File: src/rtl/regfile_pkg.sv
// Shared sizing, types and reset value for the datapath register file.
package regfile_pkg;

    localparam int unsigned DATA_W_DEFAULT = 8;
    localparam int unsigned ADDR_W_DEFAULT = 3;
    localparam int unsigned NUM_REGS       = 2 ** ADDR_W_DEFAULT;

    typedef logic [ADDR_W_DEFAULT-1:0] reg_addr_t;
    typedef logic [DATA_W_DEFAULT-1:0] reg_data_t;

    localparam reg_data_t RESET_VALUE = '0;

endpackage

File: src/rtl/register_file_read_port.sv
// One combinational read port: N:1 mux over the register array.
// With REGFILE_BYPASS_EN defined, a same-cycle write to the addressed entry is forwarded.
module register_file_read_port
    import regfile_pkg::*;
#(
    parameter int unsigned DATA_W = DATA_W_DEFAULT,
    parameter int unsigned ADDR_W = ADDR_W_DEFAULT
) (
    input  logic [(2**ADDR_W)-1:0][DATA_W-1:0] regs,
    input  logic [ADDR_W-1:0]                  read_addr,
    input  logic                               rst,
    input  logic                               we,
    input  logic [ADDR_W-1:0]                  write_addr,
    input  logic [DATA_W-1:0]                  write_data,
    output logic [DATA_W-1:0]                  read_data
);

`ifdef REGFILE_BYPASS_EN
    logic w_fwd;
    assign w_fwd = we && !rst && (read_addr == write_addr);

    always_comb begin
        read_data = regs[read_addr];
        if (w_fwd) begin
            read_data = write_data;
        end
    end
`else
    // Write-side inputs only matter for forwarding.
    logic w_unused;
    assign w_unused = ^{rst, we, write_addr, write_data};

    always_comb begin
        read_data = regs[read_addr];
    end
`endif

endmodule

File: src/rtl/register_file.sv
// 2**ADDR_W x DATA_W register file: two async read ports, one sync write port, sync reset.
// Optional write-to-read forwarding on both ports when REGFILE_BYPASS_EN is defined.
module register_file
    import regfile_pkg::*;
#(
    parameter int unsigned DATA_W = DATA_W_DEFAULT,
    parameter int unsigned ADDR_W = ADDR_W_DEFAULT
) (
    input  logic              clk,
    input  logic              rst,
    input  logic              we,
    input  logic [ADDR_W-1:0] write_addr,
    input  logic [DATA_W-1:0] write_data,
    input  logic [ADDR_W-1:0] read_addr1,
    input  logic [ADDR_W-1:0] read_addr2,
    output logic [DATA_W-1:0] read_data1,
    output logic [DATA_W-1:0] read_data2
);

    logic [(2**ADDR_W)-1:0][DATA_W-1:0] r_regs;

    // Reset wins over a simultaneous write.
    always_ff @(posedge clk) begin
        if (rst) begin
            r_regs <= '{default: DATA_W'(RESET_VALUE)};
        end else if (we) begin
            r_regs[write_addr] <= write_data;
        end
    end

    register_file_read_port #(
        .DATA_W (DATA_W),
        .ADDR_W (ADDR_W)
    ) u_read_port1 (
        .regs       (r_regs),
        .read_addr  (read_addr1),
        .rst        (rst),
        .we         (we),
        .write_addr (write_addr),
        .write_data (write_data),
        .read_data  (read_data1)
    );

    register_file_read_port #(
        .DATA_W (DATA_W),
        .ADDR_W (ADDR_W)
    ) u_read_port2 (
        .regs       (r_regs),
        .read_addr  (read_addr2),
        .rst        (rst),
        .we         (we),
        .write_addr (write_addr),
        .write_data (write_data),
        .read_data  (read_data2)
    );

endmodule

File: config.mk
export PLATFORM = ihp-sg13g2
export DESIGN_NAME = register_file
export DESIGN_NICKNAME = d
export VERILOG_FILES = /design/src/rtl/regfile_pkg.sv /design/src/rtl/register_file_read_port.sv /design/src/rtl/register_file.sv
export SDC_FILE = /design/constraint.sdc
export NUM_CORES = 1
export LEC_CHECK = 0
export BUFFER_PORTS_ARGS = -buffer_cell sg13g2_buf_1
export CAP_MARGIN = 20
export CELL_PAD_IN_SITES_DETAIL_PLACEMENT = 1
export CELL_PAD_IN_SITES_GLOBAL_PLACEMENT = 1
export CORE_MARGIN = 22
export CORE_UTILIZATION = 24
export CTS_BUF_LIST = sg13g2_buf_4
export DETAILED_ROUTE_END_ITERATION = 8
export PLACE_DENSITY = 0.53
export SKIP_LAST_GASP = 1
export SYNTH_ARGS = -nofsm -noshare
export SYNTH_HDL_FRONTEND = slang
export SYNTH_HIERARCHICAL = 1
export SYNTH_SLANG_ARGS = --single-unit
File: constraint.sdc
create_clock -name clk -period 0.9 [get_ports clk]
set_clock_uncertainty 0.05 [all_clocks]
set_input_delay 0.045 -clock clk [delete_from_list [all_inputs] [get_ports clk]]
set_output_delay 0.045 -clock clk [all_outputs]
set_load 0.005 [all_outputs]
File: ihp-sg13g2_excerpts/config.mk
# Excerpt of ihp-sg13g2/config.mk
# The design's config.mk overrides what is set with ?=.
export DONT_USE_CELLS += \
sg13g2_lgcp_1 \
sg13g2_sighold \
sg13g2_slgcp_1 \
sg13g2_dfrbp_2
export IO_PLACER_V ?= Metal2
export IO_PLACER_H ?= Metal3
export CORE_MARGIN ?= 17.5
export PLACE_DENSITY ?= 0.65
export MIN_ROUTING_LAYER    ?= Metal2
export MAX_ROUTING_LAYER    ?= Metal5
File: ihp-sg13g2_excerpts/tech.lef
# Excerpt of ihp-sg13g2/lef/sg13g2_tech.lef
LAYER Metal2
  TYPE ROUTING ;
  DIRECTION VERTICAL ;
  PITCH 0.48 ;
  WIDTH 0.20 ;
END Metal2
LAYER Metal3
  TYPE ROUTING ;
  DIRECTION HORIZONTAL ;
  PITCH 0.42 ;
  WIDTH 0.20 ;
END Metal3
LAYER Metal4
  TYPE ROUTING ;
  DIRECTION VERTICAL ;
  PITCH 0.48 ;
  WIDTH 0.20 ;
END Metal4
LAYER Metal5
  TYPE ROUTING ;
  DIRECTION HORIZONTAL ;
  PITCH 0.42 ;
  WIDTH 0.20 ;
END Metal5
# Excerpt of ihp-sg13g2/lef/sg13g2_stdcell.lef
SITE CoreSite
  CLASS CORE ;
  SIZE 0.48 BY 3.78 ;
END CoreSite
File: ihp-sg13g2_excerpts/setRC.tcl
# Excerpt of ihp-sg13g2/setRC.tcl
# Resistance in kohm and capacitance in pF, per um of wire. Final timing uses extracted values instead.
set_layer_rc -layer Metal2 -resistance 2.53519E-03 -capacitance 1.69121E-04
set_layer_rc -layer Metal3 -resistance 1.54329E-03 -capacitance 1.82832E-04
set_layer_rc -layer Metal4 -resistance 6.31424E-04 -capacitance 1.66454E-04
set_layer_rc -layer Metal5 -resistance 6.84051E-04 -capacitance 8.57431E-05
set_wire_rc -signal -resistance 2.07259E-03 -capacitance 1.73072E-04
set_wire_rc -clock -resistance 2.48603E-03 -capacitance 1.44812E-04
File: ihp-sg13g2_excerpts/cells.lib
/* An excerpt, not the whole library; the values are those that the flow read. It holds, for a
   selection of cell families, the type with the most instances after synthesis of the first run. It
   also covers part of the worst setup path after synthesis of the first run. Delay tables are given
   for some arcs of that path. Of an arc's conditions, only those that set its delay on the path are
   kept. Further tables are examples, with their first few index points only. Other cells,
   attributes and tables are omitted. */
/* ihp-sg13g2/lib/sg13g2_stdcell_typ_1p20V_25C.lib */
library (sg13g2_stdcell_typ_1p20V_25C) {
  delay_model : table_lookup;
  capacitive_load_unit (1,pf);
  leakage_power_unit : "1pW";
  time_unit : "1ns";
  voltage_unit : "1V";
  input_threshold_pct_fall : 50;
  input_threshold_pct_rise : 50;
  nom_temperature : 25;
  nom_voltage : 1.2;
  output_threshold_pct_fall : 50;
  output_threshold_pct_rise : 50;
  slew_lower_threshold_pct_fall : 20;
  slew_lower_threshold_pct_rise : 20;
  slew_upper_threshold_pct_fall : 80;
  slew_upper_threshold_pct_rise : 80;
  operating_conditions (sg13g2_stdcell_typ_1p20V_25C) {
    process : 1;
    temperature : 25;
    voltage : 1.2;
  }
  lu_table_template (TIMING_DELAY_7x7ds1) {
    variable_1 : input_net_transition;
    variable_2 : total_output_net_capacitance;
  }
  power_lut_template (passive_POWER_7x1ds1) {
    variable_1 : input_transition_time;
  }
  cell (sg13g2_buf_4) {
    area : 14.5152;
    cell_leakage_power : 337.354;
    pin (X) {
      direction : "output";
      function : "A";
      timing () {
        related_pin : "A";
        timing_sense : positive_unate;
        timing_type : combinational;
        cell_rise (TIMING_DELAY_7x7ds1) {
          index_1 ("0.0186, 0.0966, 0.174, 0.3294, 0.6408, 1.263, 2.5074");
          index_2 ("0.001, 0.0936, 0.156, 0.2592, 0.432, 0.72, 1.2");
          values ( \
            "0.0708627, 0.146472, 0.190494, 0.262318, 0.382614, 0.582578, 0.915767", \
            "0.112562, 0.189354, 0.233147, 0.305124, 0.425221, 0.625319, 0.958699", \
            "0.142069, 0.221334, 0.264958, 0.336668, 0.456993, 0.657009, 0.989728", \
            "0.186016, 0.270647, 0.313167, 0.384914, 0.504516, 0.704125, 1.03711", \
            "0.250398, 0.343617, 0.387176, 0.458528, 0.576566, 0.774763, 1.10751", \
            "0.343592, 0.452729, 0.497676, 0.567669, 0.685707, 0.882699, 1.21466", \
            "0.476174, 0.609273, 0.659483, 0.731131, 0.84833, 1.04444, 1.3752" \
          );
        }
      }
    }
    pin (A) {
      direction : "input";
      capacitance : 0.00370215;
    }
  }
  cell (sg13g2_dfrbpq_1) {
    area : 48.9888;
    cell_leakage_power : 510.516;
    pin (Q) {
      direction : "output";
      function : "IQ";
    }
    pin (CLK) {
      direction : "input";
      capacitance : 0.00276968;
      internal_power () {
        rise_power (passive_POWER_7x1ds1) {
          index_1 ("0.0186, 0.0966");
          values ( \
            "0.0110468, 0.0106605" \
          );
        }
      }
    }
    pin (D) {
      direction : "input";
      capacitance : 0.00141962;
    }
    pin (RESET_B) {
      direction : "input";
      capacitance : 0.00508666;
    }
    ff (IQ,IQN) {
      clear : "RESET_B'";
      clocked_on : "CLK";
      next_state : "D";
    }
  }
  cell (sg13g2_mux2_1) {
    area : 18.144;
    cell_leakage_power : 246.339;
    pin (X) {
      direction : "output";
      function : "(!S*A0)+(S*A1)";
      timing () {
        related_pin : "S";
        timing_sense : negative_unate;
        timing_type : combinational;
        when : "(A0 * !A1)";
        cell_fall (TIMING_DELAY_7x7ds1) {
          index_1 ("0.0186, 0.0966, 0.174, 0.3294, 0.6408, 1.263, 2.5074");
          index_2 ("0.001, 0.0234, 0.039, 0.0648, 0.108, 0.18, 0.3");
          values ( \
            "0.138607, 0.204684, 0.240811, 0.299048, 0.395457, 0.555442, 0.821987", \
            "0.171992, 0.237997, 0.274246, 0.332492, 0.428918, 0.58914, 0.855724", \
            "0.193266, 0.259153, 0.295551, 0.353757, 0.450214, 0.610351, 0.876965", \
            "0.223782, 0.289763, 0.326061, 0.384371, 0.480781, 0.640974, 0.90745", \
            "0.268417, 0.334422, 0.370815, 0.429111, 0.525507, 0.685743, 0.952196", \
            "0.330238, 0.396961, 0.433315, 0.491585, 0.588106, 0.748273, 1.01484", \
            "0.412935, 0.481315, 0.517845, 0.576458, 0.672935, 0.833431, 1.0999" \
          );
        }
      }
    }
    pin (A0) {
      direction : "input";
      capacitance : 0.00278055;
    }
    pin (A1) {
      direction : "input";
      capacitance : 0.00288461;
    }
    pin (S) {
      direction : "input";
      capacitance : 0.00505031;
    }
  }
  cell (sg13g2_nand2_2) {
    area : 10.8864;
    cell_leakage_power : 160.595;
    pin (Y) {
      direction : "output";
      function : "!(A*B)";
    }
    pin (A) {
      direction : "input";
      capacitance : 0.00559162;
    }
    pin (B) {
      direction : "input";
      capacitance : 0.00571313;
    }
  }
  cell (sg13g2_nor2_1) {
    area : 7.2576;
    pin (Y) {
      direction : "output";
      function : "!(A+B)";
      timing () {
        related_pin : "A";
        timing_sense : negative_unate;
        timing_type : combinational;
        cell_rise (TIMING_DELAY_7x7ds1) {
          index_1 ("0.0186, 0.0966, 0.174, 0.3294, 0.6408, 1.263, 2.5074");
          index_2 ("0.001, 0.0234, 0.039, 0.0648, 0.108, 0.18, 0.3");
          values ( \
            "0.0419479, 0.172917, 0.262696, 0.410879, 0.65908, 1.07259, 1.76256", \
            "0.0656106, 0.20404, 0.294121, 0.442904, 0.691418, 1.10509, 1.79543", \
            "0.078468, 0.231196, 0.322426, 0.471306, 0.720053, 1.13415, 1.82326", \
            "0.0942048, 0.278964, 0.376611, 0.528871, 0.778382, 1.19248, 1.88214", \
            "0.113173, 0.354733, 0.468592, 0.635964, 0.89528, 1.31255, 2.0027", \
            "0.138483, 0.462657, 0.607311, 0.806095, 1.09842, 1.54006, 2.23976", \
            "0.171975, 0.607649, 0.801928, 1.06065, 1.41535, 1.92632, 2.68189" \
          );
        }
      }
    }
    pin (A) {
      direction : "input";
      capacitance : 0.00304068;
    }
    pin (B) {
      direction : "input";
      capacitance : 0.00291906;
    }
  }
  cell (sg13g2_nor2b_1) {
    area : 9.072;
    cell_leakage_power : 130.258;
    pin (Y) {
      direction : "output";
      function : "!(A+!B_N)";
    }
    pin (A) {
      direction : "input";
      capacitance : 0.00292348;
    }
    pin (B_N) {
      direction : "input";
      capacitance : 0.00226593;
    }
  }
}
* Use of the excerpt's cells after synthesis of the first run *
cells by type
  cell                           number  area (um2)
  mux2_1                         80      1451.5
  nor2b_1                        69      626.0
  dfrbpq_1                       64      3135.3
  buf_4                          9       130.6
  nand2_2                        3       32.7
  nor2_1                         1       7.3
  types not in the excerpt (10)  59      1616.6
  total                          285     7000.0

* Slew, load and delay along the worst setup path after synthesis of the first run *
OpenSTA, ideal clock, no wires.

launch
  path kind = input to register
  input arrival = 0.0450 ns

arc by arc
  cell     pins    edge in and out  input slew (ns)  fanout  load capacitance (pF)  arc delay (ns)  output arrival (ns)
  nor2_1   A->Y    fall->rise       0.0000           2       0.0080                 0.0766          0.1216
  nor2b_1  B_N->Y  rise->rise       0.0816           1       0.0039                 0.1158          0.2374
  buf_4    A->X    rise->rise       0.0566           8       0.0408                 0.1239          0.3613
  mux2_1   S->X    rise->fall       0.0580           1       0.0014                 0.1567          0.5180

end of the path
  arrival = 0.5180 ns
  required time = 0.7279 ns
  path slack = 0.2099 ns

==> impl_summary.md, run 1 <==
Status
The flow ran to the end, but the final reports show violations. The checks that failed: fanout limit, setup timing.

Critical path
At the worst endpoint, the required time is 0.81 ns. In this run the critical register-to-register path is launched from r_regs[54]$_SDFFE_PP0P_. STA classifies the critical path startpoint as a register. The critical path launch point is r_regs[62]$_SDFFE_PP0P_. The capturing element type of the critical path is a primary output. The setup path with the least slack is of type register to primary output.

The arrival time at the worst endpoint is 0.91 ns. The maximum fanout encountered on the critical timing path is 3.

GRT
The initial antenna violation count is 0. The remaining global-route overflow is 0. Global routing used 4.38% of the available tracks. The via count of the first global-routing pass was 2,743.

The first global-routing pass estimated 21,300 um of wire. The largest net degree at the start of global routing is 17.

Floorplanning
The design received a total of 0 well taps at floorplan. The core area is 0.0290 mm2. The die height is 215 um. Once the floorplan was initialized, standard cells occupied between 20 and 25% of the core. For this design the top-level I/O count stands at 36.

The die is about 210 um wide. The total number of placement rows is 45. The area enclosed by the die boundary is 0.0461 mm2.

Synthesis
The synthesized netlist devotes 11.4% of its cell area to simple gates. The Yosys step of the flow raised 5 warnings. Summing the areas of all compound-gate instances in the mapped netlist gives 0% of the synthesized area. After technology mapping, the gate count stands at 285.

The largest family of logic cells by synthesized area is multiplexers. The cell area that synthesis handed to floorplanning was 0.00700 mm2. After synthesis, flip-flops and latches occupy 44.8% of the total area. After Yosys synthesis, XOR and XNOR cells account for 0% of the synthesized area.

The multiplexer share of the synthesized area is 38.2%. After synthesis the netlist holds a flip-flop and latch count of 64. The number of different library cells in the post-synthesis netlist is 16. The post-synthesis average cell area is 24.6 um2.

Routing
The wire length on Metal3 is 6540 um. In this run the remaining antenna-violating nets after routing total 0. The number of DRC markers in iteration 0 is roughly 100. In the routed design, unresolved DRC markers number 0.

The routed wire length is 14,300 um. Wire segments on Metal4 add up to 58 um in the final route. The vias per cell is 5.71. The first detailed-routing pass took 4 iterations.

The detailed-route wire length per cell is 33.9 um. The length of routed wiring on Metal2 is 7690 um. The via total after detailed routing is 2,410.

Timing
The final number of hold-violating endpoints is 0. The maximum clock rate is 995 MHz. Setup repair after global routing could not meet its margin everywhere. For the pin with the worst max-slew slack, the measured transition is roughly 0.33 ns. The number of slew-limit violations in the final report was 0. The final cycle utilization of the critical path is 112%.

The total negative slack for setup checks is -1.30 ns. The final critical delay including setup and external delays is around 1 ns. Setup violations remaining at the end of the flow were counted as 16. The max-fanout violation count is 1.

The headroom to the max-slew limit is 86.7%. After layout, the worst setup slack is -0.105 ns.

Clock tree
The number of clock buffers added by TritonCTS is 17. Counting every sink on the clock net gives 64. Clock-pin slew was measured on the worst setup and hold paths at 0.04 ns.

At the later pin of the worst-skew pair, clock insertion delay measures 0.29 ns. The clock tree from TritonCTS is done. The tree is rooted in a buf_4. After clock tree synthesis, the flow added hold-fix buffers numbering 0. The H-tree depth is 4. The deepest clock path buffer count is 2.

Placed design
Port buffering added 35 buffers. The placed instance count is 398. The congestion estimate from routability-driven global placement came to 0.489. The final HPWL from detailed placement is 10,400 um.

Cells and area
The post-route non-filler standard cell count is 422. The fraction of layout cells with a size suffix above 1 is a little under a quarter. The number of flip-flops in the largest register is 64. The layout net count is 444. After filler insertion, the fill cell instance count of the layout stands at 2,027. The area growth from synthesis to layout is 18.5%. In the final layout, the registers with the most flip-flops are r_regs: 64 flops. The register with the most flip-flops is r_regs. The repair_antennas step left the layout with diodes totalling 0.

Pwr
The analysis attributes to cell leakage a power of 1310 nW. Power spread over the standard cell area amounts to 719 mW/mm2. VDD sags by at most 3.58 mV.

Run
Max-cap violations in this run came to 0.

Min path
The start point of the worst hold path is write_data[6]. The classification of the worst-slack hold path is primary input to register.
## cell usage in the layout (no fill, tap or decap), types with 2 or more instances in the layout
| master | n |
|---|---|
| mux2_1 | 79 |
| nor2b_1 | 69 |
| tiehi | 64 |
| buf_1 | 40 |
| dfrbpq_1 | 32 |
| dfrbpq_2 | 32 |
| mux4_1 | 32 |
| buf_4 | 25 |
| buf_2 | 17 |
| buf_8 | 15 |
| nor2b_2 | 7 |
| nand2_2 | 3 |
| nand2b_1 | 2 |
## cell type report
class | count | area, um2 | area share, %
multi-input combinational | 197 | 3470 | 41.9
timing repair buffer | 80 | 914 | 11.0
tie | 64 | 464 | 5.60
clock buffer | 17 | 247 | 2.98
sequential | 64 | 3190 | 38.5
## where the power goes
group / internal, mW / switching, mW
combinational: 0.365 / 0.247
clock: 0.686 / 0.706
sequential: 3.93 / 0.0260
total: 4.98 / 0.979
## kinds of logic after synthesis
kind of cell  Yosys count
mux                   112
simple gates           85
flops                  64
other cells             1
buf+inv                23
## path summary, 6_finish.rpt
check,slack [ns],cells after the start,end
hold reg to reg,0.35,2,r_regs[62]$_SDFFE_PP0P_
setup / recovery,-0.11,3,read_data2[6]
hold / removal,0.03,3,r_regs[38]$_SDFFE_PP0P_
setup reg to reg,0.27,3,r_regs[54]$_SDFFE_PP0P_
## synth_stat cells (all sizes together)
cell type / count / area (um2)
tiehi: 1 / 7.26
dfrbpq: 64 / 3140
nand2: 4 / 39.9
nor2: 1 / 7.26
nand3: 1 / 9.07
buf: 23 / 386
nand4: 1 / 10.9
mux4: 32 / 1220
nand2b: 2 / 18.1
nor2b: 76 / 715
mux2: 80 / 1450
## critical path, cell delays in order (launching register included)
cell	delay (ns)
dfrbpq_2	0.19
mux4_1	0.19
mux2_2	0.15
buf_2	0.09
## per-stage QoR
step | worst slack [ns] | utilization, % | total power, mW | cell area [um2] | hold WS [ns]
2_1_floorplan | 0.210 | - | 4.44 | 7460 | 0.235
3_3_place_gp | -0.0372 | 27.3 | 4.60 | 7910 | 0.321
3_5_place_dp | -0.0507 | 27.3 | 4.60 | 7910 | 0.331
4_1_cts | -0.147 | 28.5 | 6.01 | 8270 | 0.0154
5_1_grt | -0.191 | 28.6 | 6.19 | 8290 | 0.00399
6_report | -0.105 | 28.6 | 5.96 | 8290 | 0.0288
## repair_timing
| item | 4_1_cts | 5_1_grt |
|---|---|---|
| gates resized for setup | 32 | 12 |
| setup endpoints to repair | 16 | 16 |
| cloned | 0 | 0 |
| setup buffers | 7 | 0 |
## layer usage
layer / share of wire, % / global-route usage [%] / vias up
Metal1: - / - / 1324
Metal2: 54 / 10.8 / 1080
Metal3: 46 / 7.15 / 6
Metal4: 0.41 / 0 / 0
Metal5: 0 / 0 / -
Power figures use the tool's default switching activity.
==> inputs of run 2 (changes only) <==
==> constraint.sdc (replaced) <==
create_clock -name clk -period 1.1 [get_ports clk]
set_clock_uncertainty 0.05 [all_clocks]
set_input_delay 0.055 -clock clk [delete_from_list [all_inputs] [get_ports clk]]
set_output_delay 0.055 -clock clk [all_outputs]
set_load 0.005 [all_outputs]
==> run 2 against run 1 <==
Effect of this change:
- the run ends with fanout limit unresolved
- via count increased by 0.79%
- clock power decreased by 20%
- cell count decreased by 2.8%
- register-to-register slack improved by 0.22 ns
- setup slack improved by 0.18 ns
- sequential share of layout area increased by 1.1 points
- hold slack improved by 0.0038 ns
- critical path type unchanged
- largest power group unchanged
==> impl_summary.md, run 2 (synthesized netlist as in run 1, its figures left out) <==
Status
The flow ran to the end, but the final reports show violations. The checks that failed: fanout limit.

Clock tree
The number of sinks handled by clock tree synthesis is 64 (unchanged). The H-tree depth was 4 (unchanged). The register clock-pin slew on the reported worst setup and hold paths is 0.04 ns (about the same). The deepest clock path buffer count came to 2 (unchanged).

The number of CTS-inserted buffers was 17 (unchanged). The clock latency of the later-clocked register in the worst-skew pair is 0.29 ns (about the same). The number of buffers inserted by post-CTS setup repair was 0 (-7). In this run the clock root is driven by a buf_4. TritonCTS built the clock tree. The post-cts sizing count is 0 (-100%).

The number of buffers inserted by hold repair at cts is 0 (unchanged).

GRT
The via count of the first global-routing pass is 2,814 (+2.6%). The global-route wire length before repair is 21,400 um (+0.68%). The aggregate global-route resource usage came to 4.41% (+0.028 points).

The largest net degree at the start of global routing is 17 (unchanged). The remaining global-route overflow came to 0 (unchanged). The initial antenna violation count is 0 (unchanged).

Routing
The final routed DRC violation total came to 0 (unchanged). The vias per cell is 5.92 (+3.7%). The total iterations of the first detailed-routing run is 4 (unchanged).

The detailed-route wire length per cell is 34.2 um (+1.1%). The number of nets still failing antenna checks after routing is 0 (unchanged). The via total after detailed routing came to 2,429 (+0.79%). The routed wire length was 14,000 um (-1.7%). The number of DRC markers in iteration 0 was 60 (-42%).

Placed design
The final HPWL from detailed placement is 10,400 um (-0.61%). The placed standard-cell area is 0.00768 mm2 (-3.0%). The placed instance count is 393 (-1.3%). The routability congestion estimate is 0.497 (+1.5%). The count of input and output buffers is 35 (unchanged). The worst slack after detailed placement came to 0.111 ns (+0.162 ns).

Pwr
The total leakage power came to 1320 nW (+0.95%). The sequential group share of total power is 67.3% (+0.9 points). The combinational share of power was 9.6% (-0.7 points).

The worst supply voltage drop on vdd is 4.20 mV (+17%). The net switching fraction of the power is 15.9% (-0.49 points). The power density over the cells is 605 mW/mm2 (-16%).

The internal power is 4.03 mW (-19%). The share of power burned in the clock network is 23.1% (-0.3 points). The net switching component of the power came to 0.764 mW (-22%).

Cells and area
The library cells used most frequently in the layout, excluding fill and tap cells, are mux2_1 (80), nor2b_1 (69), tiehi (64), dfrbpq_1 (60), buf_1 (47). The fraction of layout cells with a size suffix above 1 is 12.7% (-11 points). The number of antenna repair diodes was 0 (unchanged).

The post-route non-filler standard cell count is 410 (-2.8%). The signed area change from the synthesized netlist to the final layout is 13.3%. The total of fill cells in the finished design came to 2,038 (+0.54%). The number of flip-flops in the largest register came to 64 (unchanged).

The largest registers in the layout are r_regs: 64 flops. The design area is 0.00793 mm2 (-4.3%). The most common cell after layout, fill and taps aside is mux2_1. The layout net count is 432 (-2.7%). The register with the most flip-flops is r_regs.

Floorplanning
The count of pins on the block boundary is 36 (unchanged). The die height is 215 um (unchanged). The initial cell density of the core was 24.2% (unchanged).

The total number of placement rows was 45 (unchanged). The core area was 0.0290 mm2 (unchanged). The total number of tap cells was 0 (unchanged). The area enclosed by the die boundary was 0.0461 mm2 (unchanged). The die boundary width is 215 um (unchanged).

Critical path
The delay contributed by the slowest stage of the critical path is 0.21 ns (+0.02 ns). The kind of start point of the critical path is a register. The setup slack on the worst flop-to-flop path was 0.49 ns (+0.22 ns). The number of cell instances on the worst register-to-register path is 2 (-1). The critical path goes through mux4_1, mux2_1, buf_1. The worst-path cell with the longest stage delay is mux4_1. The worst setup path is captured at a primary output. The arrival time at the worst endpoint is 0.92 ns (about the same). The worst register-to-register path ends at r_regs[1]$_SDFFE_PP0P_.

The worst setup path is of the register to primary output kind. The maximum fanout encountered on the critical timing path came to 3 (unchanged). In this run the critical register-to-register path is launched from r_regs[1]$_SDFFE_PP0P_. The required time of the worst setup path is 1.00 ns (+0.19 ns).

Min path
The start point of the worst hold path is write_data[5]. The worst hold path terminates at r_regs[61]$_SDFFE_PP0P_. The count of cells along the worst hold path is 3 (unchanged). The classification of the worst-slack hold path is primary input to register.

Timing
The final worst hold slack was 0.0326 ns (+0.00381 ns). The transition time at the pin with the least slew margin was 0.320 ns (-0.0138 ns). Setup repair after global routing could not meet its margin everywhere. The number of slew-limit violations in the final report is 0 (unchanged).

The max-fanout violation count was 1 (unchanged). For this run, the top clock speed supported by timing is 975 MHz. The setup slack after layout is 0.0738 ns (+0.179 ns). The headroom to the max-slew limit came to 87.2% (+0.55 points).

The count of endpoints failing setup in the final report was 0 (-16). The smallest clock period supported by the final layout is computed as 1.03 ns. The final number of hold-violating endpoints is 0 (unchanged). Of the available clock period, the critical path in the final layout requires between 90% and 100%.

Run
The number of max-cap violations was 0 (unchanged).
-- run 2: critical path: cells and delay by family (launching register included) --
family	cells	cell delay, ns
buf+inv	1	0.09
mux	2	0.36
flops	1	0.19
-- run 2: power groups by stage --
stage               registers [mW]  logic, mW  clock network [mW]
finish                        3.23      0.460                1.11
global route                  3.23      0.499                1.24
CTS                           3.23      0.466                1.15
detailed placement            3.26      0.464                   0
global placement              3.26      0.463                   0
floorplan                     3.26      0.375                   0
-- run 2: how the worst max path moves through the flow --
| stage | start | to | slack, ns | cells after the start |
|---|---|---|---|---|
| floorplan | write_addr[1] | r_regs[12]$_SDFFE_PP0P_ | 0.40 | 4 |
| global placement | rst | r_regs[42]$_SDFFE_PP0P_ | 0.12 | 5 |
| detailed placement | rst | r_regs[2]$_SDFFE_PP0P_ | 0.11 | 5 |
| CTS | r_regs[30]$_SDFFE_PP0P_ | read_data2[6] | 0.03 | 3 |
| global route | r_regs[30]$_SDFFE_PP0P_ | read_data2[6] | -0.01 | 3 |
| finish | r_regs[62]$_SDFFE_PP0P_ | read_data2[6] | 0.07 | 3 |
-- run 2: layout make-up --
type,count,area (um2),share of cell area (%)
timing repair buffer,68,610,7.68
tie,64,464,5.85
sequential,64,3140,39.6
clock buffer,17,247,3.11
multi-input combinational,197,3470,43.7
-- run 2: stage by stage --
stage / utilization, % / TNS, ns / power, mW
after detailed placement: 26.5 / 0 / 3.73
final: 27.4 / 0 / 4.80
after CTS: 27.3 / 0 / 4.84
after global routing: 27.4 / -0.0136 / 4.97
after floorplan: - / 0 / 3.63
after global placement: 26.5 / 0 / 3.73
-- run 2: metal layers --
layer	GRT usage, %	wire length [um]
Metal2	10.5	7350
Metal3	7.46	6630
Metal4	0	67
Metal5	0	0
